--- config.mk ---
export PLATFORM = ihp-sg13g2
export DESIGN_NAME = step_sequencer
export DESIGN_NICKNAME = d
export VERILOG_FILES = /design/src/rtl/step_sequencer.sv
export SDC_FILE = /design/constraint.sdc
export NUM_CORES = 1
export LEC_CHECK = 0
export BUFFER_PORTS_ARGS = -buffer_cell sg13g2_buf_2
export CAP_MARGIN = 20
export CELL_PAD_IN_SITES_DETAIL_PLACEMENT = 1
export CELL_PAD_IN_SITES_GLOBAL_PLACEMENT = 2
export CORE_MARGIN = 35
export CORE_UTILIZATION = 25
export DETAILED_ROUTE_END_ITERATION = 7
export PLACE_DENSITY = 0.62
export SLEW_MARGIN = 20
export SYNTH_ARGS = -nofsm -noshare
export SYNTH_HDL_FRONTEND = slang
export SYNTH_SLANG_ARGS = --single-unit
--- constraint.sdc ---
create_clock -name CLK -period 1.8 [get_ports CLK]
set_input_delay 0.18 -clock CLK [delete_from_list [all_inputs] [get_ports CLK]]
set_output_delay 0.18 -clock CLK [all_outputs]
set_load 0.03 [all_outputs]
--- src/rtl/step_sequencer.sv ---
// step_sequencer: parametrised iteration counter with START/BUSY/DONE handshake, stall and saturate/wrap modes.
// Define STEP_SEQ_ABORT_EN to add the ABORT input that cancels a running or held sequence.
module step_sequencer #(
    parameter int WIDTH = 3,
    parameter bit WRAP  = 1'b0
) (
    input  logic             CLK,
    input  logic             RST,
    input  logic             START,
    input  logic             ENABLE,
    input  logic [WIDTH-1:0] LIMIT,
`ifdef STEP_SEQ_ABORT_EN
    input  logic             ABORT,
`endif
    output logic [WIDTH-1:0] count,
    output logic             busy,
    output logic             last,
    output logic             done
);
    typedef enum logic [1:0] {IDLE, RUN, HOLD} state_t;
    state_t           r_state;
    logic [WIDTH-1:0] r_lim;
    logic             w_abort;
`ifdef STEP_SEQ_ABORT_EN
    assign w_abort = ABORT;
`else
    assign w_abort = 1'b0;
`endif
    assign last = (r_state == RUN) && (count == r_lim);
    always_ff @(posedge CLK) begin
        if (RST) begin
            r_state <= IDLE;
            r_lim   <= '1;
            count   <= '0;
            busy    <= 1'b0;
            done    <= 1'b0;
        end else if (w_abort) begin
            r_state <= IDLE;
            count   <= '0;
            busy    <= 1'b0;
            done    <= 1'b0;
        end else begin
            case (r_state)
                IDLE, HOLD: if (START) begin
                    r_state <= RUN;
                    r_lim   <= LIMIT;
                    count   <= '0;
                    busy    <= 1'b1;
                    done    <= 1'b0;
                end
                RUN: begin
                    // in wrap mode done is a single-cycle pulse, so clear it on every non-completing cycle
                    done <= ENABLE && last;
                    if (ENABLE) begin
                        if (!last) begin
                            count <= count + WIDTH'(1);
                        end else if (WRAP) begin
                            count <= '0;
                        end else begin
                            r_state <= HOLD;
                            busy    <= 1'b0;
                        end
                    end
                end
                default: r_state <= IDLE;
            endcase
        end
    end
endmodule

# After elaboration in Yosys (flattened, before gate mapping)
# Index checks and enable logic that the tools add are counted.
[op_classes]
addsub = 1
n_mul = 0
n_div = 0
order_cmp = 0
n_eq_ne = 7
n_shift = 0
muxes = 14
n_bitwise = 0
reduce_logical = 10
[op_table]
columns = ["op", "count"]
rows = [
  ["2-to-1 mux 3 bit", 3],
  ["inequality test 2 bit (second input constant)", 4],
  ["AND reduction 4 bit", 2],
  ["2-to-1 mux 2 bit", 3],
  ["one-hot mux 3 bit (2 select lines)", 1],
  ["2-to-1 mux 1 bit", 4],
  ["one-hot mux 1 bit (2 select lines)", 2],
  ["one-hot mux 2 bit (2 select lines)", 1],
  ["AND reduction 2 bit", 2],
  ["adder 3 x 1 -> 3 bit (second input constant)", 1],
  ["== test 3 bit", 1],
  ["AND reduction 3 bit", 1],
  ["== test 2 x 1 -> 1 bit (second input constant)", 1],
  ["== test 2 bit (second input constant)", 1],
  ["logical AND 1 bit", 2],
  ["logical NOT 2 bit", 1],
  ["nonzero test 2 bit", 1],
  ["OR reduction 2 bit", 1],
]
[word_totals]
register_bits = 10
latchBits = 0
ramBits = 0
mem_bits_ro = 0
elab_cells = 37
mem_count = 0

# Depth between registers and ports, before layout
# Gate-level depths: netlist of the first run.
[logic_depth]
word_depth = 5
mapped_depth = 4

# Worst setup path after synthesis of the first run
# OpenSTA, ideal clock, no wires.
[synth_path]
path_kind = "reg-to-output"
startpoint = "reg count[2]"
endpoint = "out last"
arrival_ns = 0.879
setup_slack_ns = 0.741
stages_incl_launch_ff = 4
cell_sequence = "dfrbpq_1 > xnor2_1 > nand4_1 > inv_1"
[synth_via]
elab_chain_len = 2
[synth_rtl]
columns = ["item", "line", "rtl"]
rows = [
  ["from (decl)", "15", "output logic [WIDTH-1:0] count,"],
  ["from (signal assigned)", "56", "count <= count + WIDTH'(1);"],
  ["== test 3 bit", "29", "assign last = (r_state == RUN) && (count == r_lim);"],
  ["logical AND 1 bit", "29", ""],
  ["to (decl)", "17", "output logic last,"],
]
# No other way between the ends.

# Worst setup path after layout of the first run
[layout_path]
startpoint = "reg r_state[0]"
endpoint = "out last"
[layout_via]
elab_chain_len = 2
[layout_rtl]
columns = ["item", "line", "rtl"]
rows = [
  ["from (decl)", "21", "state_t r_state;"],
  ["from (signal assigned)", "32", "r_state <= IDLE;"],
  ["from (signal assigned)", "38", "r_state <= IDLE;"],
  ["from (signal assigned)", "45", "r_state <= RUN;"],
  ["== test 2 x 1 -> 1 bit", "29", ""],
  ["logical AND 1 bit", "29", ""],
]
# No other way between the ends.

==> results of run 1 <==
## power by group
part / internal, uW / switching (uW)
clock: 33.2 / 44.4
combinational: 21.8 / 24.0
sequential: 303 / 6.05
## per-stage QoR
step                cells  hold slack (ns)  setup slack [ns]  power (uW)
floorplan              68            0.304             0.741         345
global placement       80            0.302             0.717         360
detailed placement     80            0.304             0.696         360
CTS                    83            0.163             0.495         440
global route           83            0.159             0.414         452
finish                 83            0.166             0.515         433
## cells by family after synthesis
family                 after synthesis  share of synthesized area [%]
AO/OA/AOI/OAI                       11                           12.6
XOR/XNOR                             6                           8.63
buffers and inverters                7                           3.96
flip-flops                          10                           48.6
multiplexers                         3                           5.40
other                                1                          0.719
AND/OR/NAND/NOR                     21                           20.1
## cells in the mapped netlist, types with 2 or more instances
library cell,count
nand2_1,2
nor3_1,2
a21o_1,2
inv_1,6
nor2_1,3
a21oi_1,4
mux2_1,3
xnor2_1,3
nand3b_1,2
nand4_1,2
or2_1,3
a22oi_1,2
dfrbpq_1,10
xor2_1,3
a21oi_2,2
## cell type report
| type | count | share of cell area, % |
|---|---|---|
| Timing Repair Buffer | 13 | 9.60 |
| Tie cell | 10 | 6.00 |
| Clock buffer | 3 | 2.25 |
| Inverter | 6 | 2.70 |
| Sequential cell | 10 | 40.5 |
| Multi-Input combinational cell | 41 | 39.0 |
## per-layer routing
| layer | routed length [um] | part of all wire, % |
|---|---|---|
| Metal4 | 0 | 0 |
| Metal3 | 939 | 48 |
| Metal5 | 0 | 0 |
| Metal2 | 1020 | 52 |
## state kept, by name, summed over array words and instances (netlist names)
register and cells:
busy 1, count 3, done 1, r_lim 3
r_state 2
## path summary, 6_finish.rpt
| kind | from | endpoint | slack (ns) | depth (start not counted) |
|---|---|---|---|---|
| max | r_state[0] | last | 0.51 | 4 |
| min reg2reg | busy | busy | 0.32 | 2 |
| min | RST | r_state[1] | 0.17 | 2 |
| max reg2reg | r_state[0] | count[2] | 0.69 | 4 |
## worst register-to-register path: stages (launching register included)
cell      delay, ns
dfrbpq_1       0.22
nor2b_2        0.18
nand4_1        0.34
a21o_1         0.19
a21oi_2        0.06
==> run_results.csv, run 1 <==
group,metric,value,unit
outcome,status,"finished, final reports clean",
floorplan,io_pins,13,
detailed_routing,drt_wl_total,1960,um
worst_setup_path,max_stage_delay,0.34,ns
synth,synth_area,0.00101,sq mm
worst_setup_path,crit_arrival,1.11,ns
worst_hold_path,hp-class,"input pin to flop",
worst_setup_path,critPathLaunchType,"flop",
global_route,use_metal3,2.75,%
timing,finalCritPeriodShare,71.4,%
timing,worst_slew_pin_slew,0.332,ns
cells_and_area,fin_area,0.00121,sq mm
place,port_buffers,12,
synth,yosys.area.top_type,"dfrbpq_1",
detailed_routing,ant_nets,0,
power_and_ir_drop,irDropWorstVdd,2.09,mV
synth,yosysUniqueCellTypes,25,
timing,rsz0062_at_grt,"false",
worst_setup_path,slowest_stage,"nand4_1",
cells_and_area,mostFrequentLayoutCell,"buf_2",
clock_tree,post-cts-setup-buffers,0,
worst_setup_path,crit_path_max_fanout,7,
global_route,gr-max-usage-layer,"Metal2",
place,gp_congestion,0.470,
clock_tree,cts_tree,"done",
worst_setup_path,critical_path_buf_inv_count,2,
detailed_routing,drc_errors,0,
global_route,grt_antenna_before_repair,0,
worst_setup_path,crit_type,"flop to output pin",
cells_and_area,layout.nets,92,
timing,setup_violations,0,
detailed_routing,num_vias,431,
global_route,grtUsagemetal4,0,%
global_route,grt_max_degree,8,
timing,max_clock_freq,0.778,GHz
timing,tns,0,ns
clock_tree,cts_sinks,10,
detailed_routing,via_per_inst,5.19,
synth,synth.area.top_cells,"dfrbpq_1 (49%), mux2_1 (5.4%), xnor2_1 (4.3%), xor2_1 (4.3%), a21oi_1 (3.6%)",
global_route,grt_pass1_vias,449,
detailed_routing,drtIter0Drc,8,
cells_and_area,drive_gt1_share,21.7,%
cells_and_area,seqCellArea,490,sq um
clock_tree,ctsResizeCount,0,
floorplan,taps,0,
clock_tree,hold_buffers,0,
floorplan,core_area,0.00383,sq mm
global_route,track_usage,1.60,%
cells_and_area,fin_util,31.6,%
clock_tree,clock_latency,0.16,ns
worst_setup_path,end_kind,"output pin",
power_and_ir_drop,total_leakage_power,0.161,uW
synth,syn-mean-instance-area,17.1,sq um
timing,final_max_slew_viol_count,0,
power_and_ir_drop,powerDensity,358,mW/mm^2
worst_setup_path,crit_family,"simple AND/OR/NAND/NOR gates",
detailed_routing,wl_per_cell,23.6,um
detailed_routing,drt-pass1-iter-count,3,
cells_and_area,areaGrowthSynthToFinish,20.0,%
timing,drv_fanout,0,
synth,seq_area_frac_synth,48.6,%
synth,netlist_instances,59,
floorplan,fp-row-count,16,
clock_tree,cts_buffer_depth,2,
synth,yosys_warnings,1,
place,place_area,0.00118,sq mm
timing,slew_headroom,86.8,%
floorplan,die_x,134,um
global_route,grt_overflow_total,0,
cells_and_area,n_antenna_cell,0,
clock_tree,path_clk_slew,0.06,ns
clock_tree,cts_buffers,3,
clock_tree,cts_max_level,1,
global_route,metal2_usage,3.76,%
worst_setup_path,crit_chain,"nor2b_2 -> nand4_1 -> inv_1 -> buf_2",
flow_run,max_cap_viol_count,0,
timing,min_period,1.29,ns
synth,synth.top_cell.area_share,48.6,%
global_route,grt_pass1_wl,3030,um
timing,hold_viol_final,0,
place,dp_hpwl,1650,um
floorplan,die-height,134,um
cells_and_area,final_cell_mix,"buf_2 (15), dfrbpq_1 (10), tiehi (10), inv_1 (6), a21oi_1 (4)",
clock_tree,cts-root-buf,"buf_2",
synth,synthFlopType,"dfrbpq_1",
floorplan,start_util,26.3,%
cells_and_area,num-fill-cells,284,
synth,ys_ff_latch,10,
worst_setup_path,required,1.62,ns
timing,fin_skew,0.00262,ns
cells_and_area,multiInputGateArea,472,sq um
floorplan,die_area,0.0178,sq mm
No activity file was read; power rests on OpenSTA's default activity.
==> inputs of run 2 (changes only) <==
ABC_AREA = 1   (was unset)
PLACE_DENSITY = 0.65   (was 0.62)
clock period = 1.22 ns   (was 1.8 ns; I/O delays follow)
==> run 2 against run 1 <==
First-iteration DRC count shrank 38%; sequential cell count is the same; highest routed layer is now Metal4; global-route usage is essentially flat.
==> run_results.csv, run 2 <==
group,metric,value,unit
worst_setup_path,slowest_stage,"dfrbpq_1",
global_route,grt_max_degree,9,
floorplan,io_pins,13,
place,gp_congestion,0.469,
timing,hold_ws,0.121,ns
power_and_ir_drop,p_switching,116,uW
worst_setup_path,crit_type,"flop to output pin",
cells_and_area,drive_gt1_share,24.2,%
worst_setup_path,crit_chain,"inv_1 -> nand2_1 -> nand2_1 -> nor2b_1 -> nand2_2 -> inv_1 -> buf_2",
power_and_ir_drop,seq_power_share,71.8,%
worst_setup_path,critPathLaunchType,"flop",
cells_and_area,mostFrequentLayoutCell,"buf_2",
global_route,grt_pass1_vias,500,
timing,slew_headroom,91.4,%
synth,seq_area_frac_synth,50.8,%
detailed_routing,wl_per_cell,21.6,um
worst_hold_path,hp-class,"input pin to flop",
power_and_ir_drop,p_sw_share,18.2,%
clock_tree,path_clk_slew,0.06,ns
timing,tns,0,ns
synth,synth.top_cell.area_share,50.8,%
cells_and_area,layout.nets,100,
clock_tree,hold_buffers,0,
global_route,track_usage,1.60,%
worst_setup_path,end_kind,"output pin",
global_route,grt_pass1_wl,3020,um
power_and_ir_drop,total_leakage_power,0.141,uW
synth,synthFlopType,"dfrbpq_1",
power_and_ir_drop,internal_power,521,uW
clock_tree,cts_buffers,3,
clock_tree,ctsResizeCount,0,
synth,netlist_instances,67,
synth,ys_ff_latch,10,
worst_setup_path,crit_family,"simple AND/OR/NAND/NOR gates",
floorplan,die_x,132,um
cells_and_area,n_antenna_cell,0,
outcome,status,"finished, final reports clean",
cells_and_area,seqCellArea,490,sq um
cells_and_area,reg.largest.list,"count: 3 flops, r_lim: 3 flops, r_state: 2 flops",
worst_setup_path,max_stage_delay,0.27,ns
detailed_routing,ant_nets,0,
cells_and_area,fin_util,33.2,%
power_and_ir_drop,irDropWorstVdd,1.83,mV
synth,synth.area.top_cells,"dfrbpq_1 (51%), a21oi_1 (8.5%), nand2_1 (7.5%), inv_1 (5.1%), nand3_1 (3.8%)",
worst_setup_path,required,1.10,ns
cells_and_area,final_cell_mix,"buf_2 (15), nand2_1 (10), dfrbpq_1 (10), tiehi (10)",
floorplan,taps,0,
power_and_ir_drop,clkPwrFrac,18.9,%
timing,setup_violations,0,
floorplan,core_area,0.00351,sq mm
timing,fin_skew,0.00168,ns
timing,final_max_slew_viol_count,0,
detailed_routing,via_per_inst,5.02,
detailed_routing,drt_wl_total,1960,um
timing,worst_slew_pin_slew,0.215,ns
cells_and_area,num-fill-cells,273,
worst_setup_path,worst-path-stages,7,
power_and_ir_drop,p_comb_share,9.3,%
synth,yosys_warnings,1,
clock_tree,cts_tree,"done",
timing,min_period,1.08,ns
place,dp_hpwl,1650,um
detailed_routing,drc_errors,0,
detailed_routing,drtIter0Drc,5,
global_route,grt_overflow_total,0,
worst_setup_path,crit_arrival,0.95,ns
floorplan,fp-row-count,15,
place,port_buffers,12,
worst_setup_path,critical_path_buf_inv_count,3,
clock_tree,post-cts-setup-buffers,0,
floorplan,die-height,132,um
floorplan,die_area,0.0174,sq mm
clock_tree,clock_latency,0.16,ns
worst_setup_path,crit_path_max_fanout,8,
synth,synth_area,963,sq um
cells_and_area,fin_cells,91,
power_and_ir_drop,p_total,637,uW
worst_hold_path,hold_depth,2,
place,placed_cells,88,
worst_setup_path,r2r_cells,8,
clock_tree,cts-root-buf,"buf_2",
timing,finalCritPeriodShare,88.3,%
synth,yosys.area.top_type,"dfrbpq_1",
cells_and_area,areaGrowthSynthToFinish,20.9,%
synth,yosys-top-cells-count,"dfrbpq_1 (10), nand2_1 (10), a21oi_1 (9), inv_1 (9), nor2_1 (5)",
global_route,grt_antenna_before_repair,0,
clock_tree,cts_buffer_depth,2,
timing,drv_fanout,0,
timing,max_clock_freq,0.929,GHz
power_and_ir_drop,powerDensity,547,mW/mm^2
clock_tree,cts_sinks,10,
flow_run,max_cap_viol_count,0,
synth,yosysUniqueCellTypes,17,
synth,syn-mean-instance-area,14.4,sq um
cells_and_area,multiInputGateArea,385,sq um
timing,hold_viol_final,0,
clock_tree,cts_max_level,1,
detailed_routing,drt-pass1-iter-count,4,
detailed_routing,num_vias,457,
floorplan,start_util,27.4,%
timing,rsz0062_at_grt,"false",
==> run 2: final timing paths <==
kind | from | endpoint | slack, ns
max | count[0] | last | 0.14
max reg2reg | count[0] | r_state[1] | 0.27
min | RST | count[1] | 0.12
min reg2reg | done | done | 0.31
==> run 2: cell type report <==
cell class              instances  area share, %
clock buffers                   3           2.34
inverters                      12           6.39
multi-input cells              43           33.0
flip-flops and latches         10           42.1
tie cells                      10           6.23
repair buffers                 13           9.97
==> run 2: worst register-to-register path: stages, from the launching register on <==
cell      delay (ns)
dfrbpq_1        0.27
inv_1           0.06
nand2_1         0.04
nand2_1         0.05
nor2b_1         0.08
nand2_2         0.12
nor2_2          0.10
inv_2           0.04
a21oi_1         0.06
==> run 2: per-layer routing <==
metal,global-route usage [%],part of all wire [%],wire length [um]
Metal2,3.67,51,994
Metal3,2.80,49,957
Metal4,0,0.61,12
Metal5,0,0,0
==> run 2: kinds of logic after synthesis <==
| group | count (synthesis) | share of synthesized area, % |
|---|---|---|
| AO/OA/AOI/OAI | 13 | 12.2 |
| XOR/XNOR | 2 | 3.01 |
| buffers and inverters | 13 | 8.47 |
| flip-flops | 10 | 50.8 |
| other | 1 | 0.753 |
| AND/OR/NAND/NOR | 28 | 24.7 |
==> run 2: power groups by stage <==
stage | Combinational, uW | Clock [uW] | Sequential [uW]
6_report | 59.4 | 120 | 457
5_1_grt | 68.1 | 134 | 458
4_1_cts | 61.0 | 124 | 457
3_5_place_dp | 60.7 | 0 | 465
3_3_place_gp | 60.3 | 0 | 465
2_1_floorplan | 36.3 | 0 | 468
==> run 2: stage by stage <==
step / area [sq um] / worst slack, ns
floorplan: 1030 / 0.311
global placement: 1140 / 0.230
detailed placement: 1140 / 0.274
CTS: 1160 / 0.112
global route: 1160 / 0.0308
finish: 1160 / 0.143
==> inputs of run 3 (changes only) <==
MAX_ROUTING_LAYER = Metal4   (was unset)
==> run 3 against run 2 <==
Count of clock-buffer cells in the layout did not move; first-iteration DRC count fell by 40%; die area did not move; total power rose by 0.22%; sequential share of layout area did not move; critical endpoint unchanged; largest cell class unchanged.
==> run_results.csv, run 3 (synthesized netlist as in run 2, its figures left out) <==
group,metric,value,unit
timing,hold_viol_final,0,
place,gp_congestion,0.577,
power_and_ir_drop,total_leakage_power,0.141,uW
clock_tree,clock_latency,0.16,ns
worst_setup_path,crit_path_max_fanout,8,
timing,rsz0062_at_grt,"false",
outcome,status,"finished, final reports clean",
floorplan,die_area,0.0174,sq mm
floorplan,fp-row-count,15,
timing,min_period,1.08,ns
place,placed_cells,88,
cells_and_area,areaGrowthSynthToFinish,20.9,%
floorplan,taps,0,
detailed_routing,drc_errors,0,
cells_and_area,drive_gt1_share,24.2,%
flow_run,max_cap_viol_count,0,
clock_tree,ctsResizeCount,0,
cells_and_area,n_antenna_cell,0,
clock_tree,cts_sinks,10,
floorplan,die-height,132,um
worst_setup_path,crit_arrival,0.96,ns
floorplan,start_util,27.4,%
cells_and_area,mostFrequentLayoutCell,"buf_2",
global_route,track_usage,2.21,%
detailed_routing,drt_wl_total,1960,um
clock_tree,cts_buffers,3,
timing,finalCritPeriodShare,88.4,%
timing,max_clock_freq,0.928,GHz
clock_tree,post-cts-setup-buffers,0,
power_and_ir_drop,powerDensity,548,mW/mm^2
detailed_routing,drt-pass1-iter-count,4,
timing,worst_slew_pin_slew,0.214,ns
clock_tree,cts_buffer_depth,2,
place,port_buffers,12,
detailed_routing,via_per_inst,5.04,
worst_setup_path,crit_type,"flop to output pin",
worst_setup_path,critPathLaunchType,"flop",
timing,final_max_slew_viol_count,0,
cells_and_area,reg.largest.list,"count: 3 flops, r_lim: 3 flops, r_state: 2 flops",
clock_tree,hold_buffers,0,
floorplan,io_pins,13,
clock_tree,path_clk_slew,0.06,ns
power_and_ir_drop,irDropWorstVdd,1.81,mV
detailed_routing,drtIter0Drc,3,
detailed_routing,ant_nets,0,
timing,fin_skew,0.00177,ns
timing,drv_fanout,0,
timing,tns,0,ns
clock_tree,cts-root-buf,"buf_2",
worst_hold_path,hp-class,"input pin to flop",
detailed_routing,num_vias,459,
timing,slew_headroom,91.5,%
cells_and_area,layout.nets,100,
cells_and_area,final_cell_mix,"buf_2 (15), nand2_1 (10), dfrbpq_1 (10), tiehi (10)",
detailed_routing,wl_per_cell,21.6,um
clock_tree,cts_tree,"done",
place,dp_hpwl,1650,um
cells_and_area,fin_cells,91,
global_route,grt_pass1_vias,503,
place,place_area,0.00114,sq mm
global_route,grt_antenna_before_repair,0,
timing,hold_ws,0.120,ns
cells_and_area,fin_area,0.00116,sq mm
clock_tree,cts_max_level,1,
global_route,grt_overflow_total,0,
timing,setup_violations,0,
floorplan,core_area,0.00351,sq mm
worst_setup_path,end_kind,"output pin",
global_route,grt_max_degree,9,
global_route,grt_pass1_wl,3020,um
floorplan,die_x,132,um
worst_setup_path,required,1.10,ns
[run 3: metrics by stage]
stage / total power (uW) / util (%) / setup WS (ns)
global placement: 525 / 32.4 / 0.230
floorplan: 504 / - / 0.311
finish: 638 / 33.2 / 0.142
CTS: 643 / 33.2 / 0.112
detailed placement: 526 / 32.4 / 0.274
global route: 659 / 33.2 / 0.0308
[run 3: final cells by class]
type	count	area, sq um
Tie cell	10	72.6
Clock buffer	3	27.2
Sequential cell	10	490
Fill cell	273	2350
Timing Repair Buffer	13	116
Inverter	12	74.4
Multi-Input combinational cell	43	385
[run 3: worst max-delay path, cell delays in order, from the launching register on]
cell and delay [ns]:
dfrbpq_1 0.27, inv_1 0.06, nand2_1 0.04, nand2_1 0.05
nor2b_1 0.08, nand2_2 0.12, inv_1 0.05, buf_2 0.12
[run 3: path summary, 6_finish.rpt]
kind                  from  cells past startpoint  slack, ns         end
setup / recovery  count[0]                      7       0.14        last
setup reg to reg  count[0]                      8       0.27  r_state[1]
hold / removal         RST                      2       0.12    count[1]
hold reg to reg       done                      2       0.31        done
[run 3: per-layer routing]
layer / track usage (%) / routed length, um / vias to the layer above
Metal5: - / 0 / -
Metal1: - / - / 258
Metal4: 0 / 21 / 0
Metal3: 2.80 / 953 / 6
Metal2: 3.67 / 989 / 195
[run 3: report_power, final]
part	internal, uW	total, uW	switching, uW
logic	21.7	59.5	37.8
clock network	49.1	122	72.4
registers	450	457	7.32
total	520	638	118
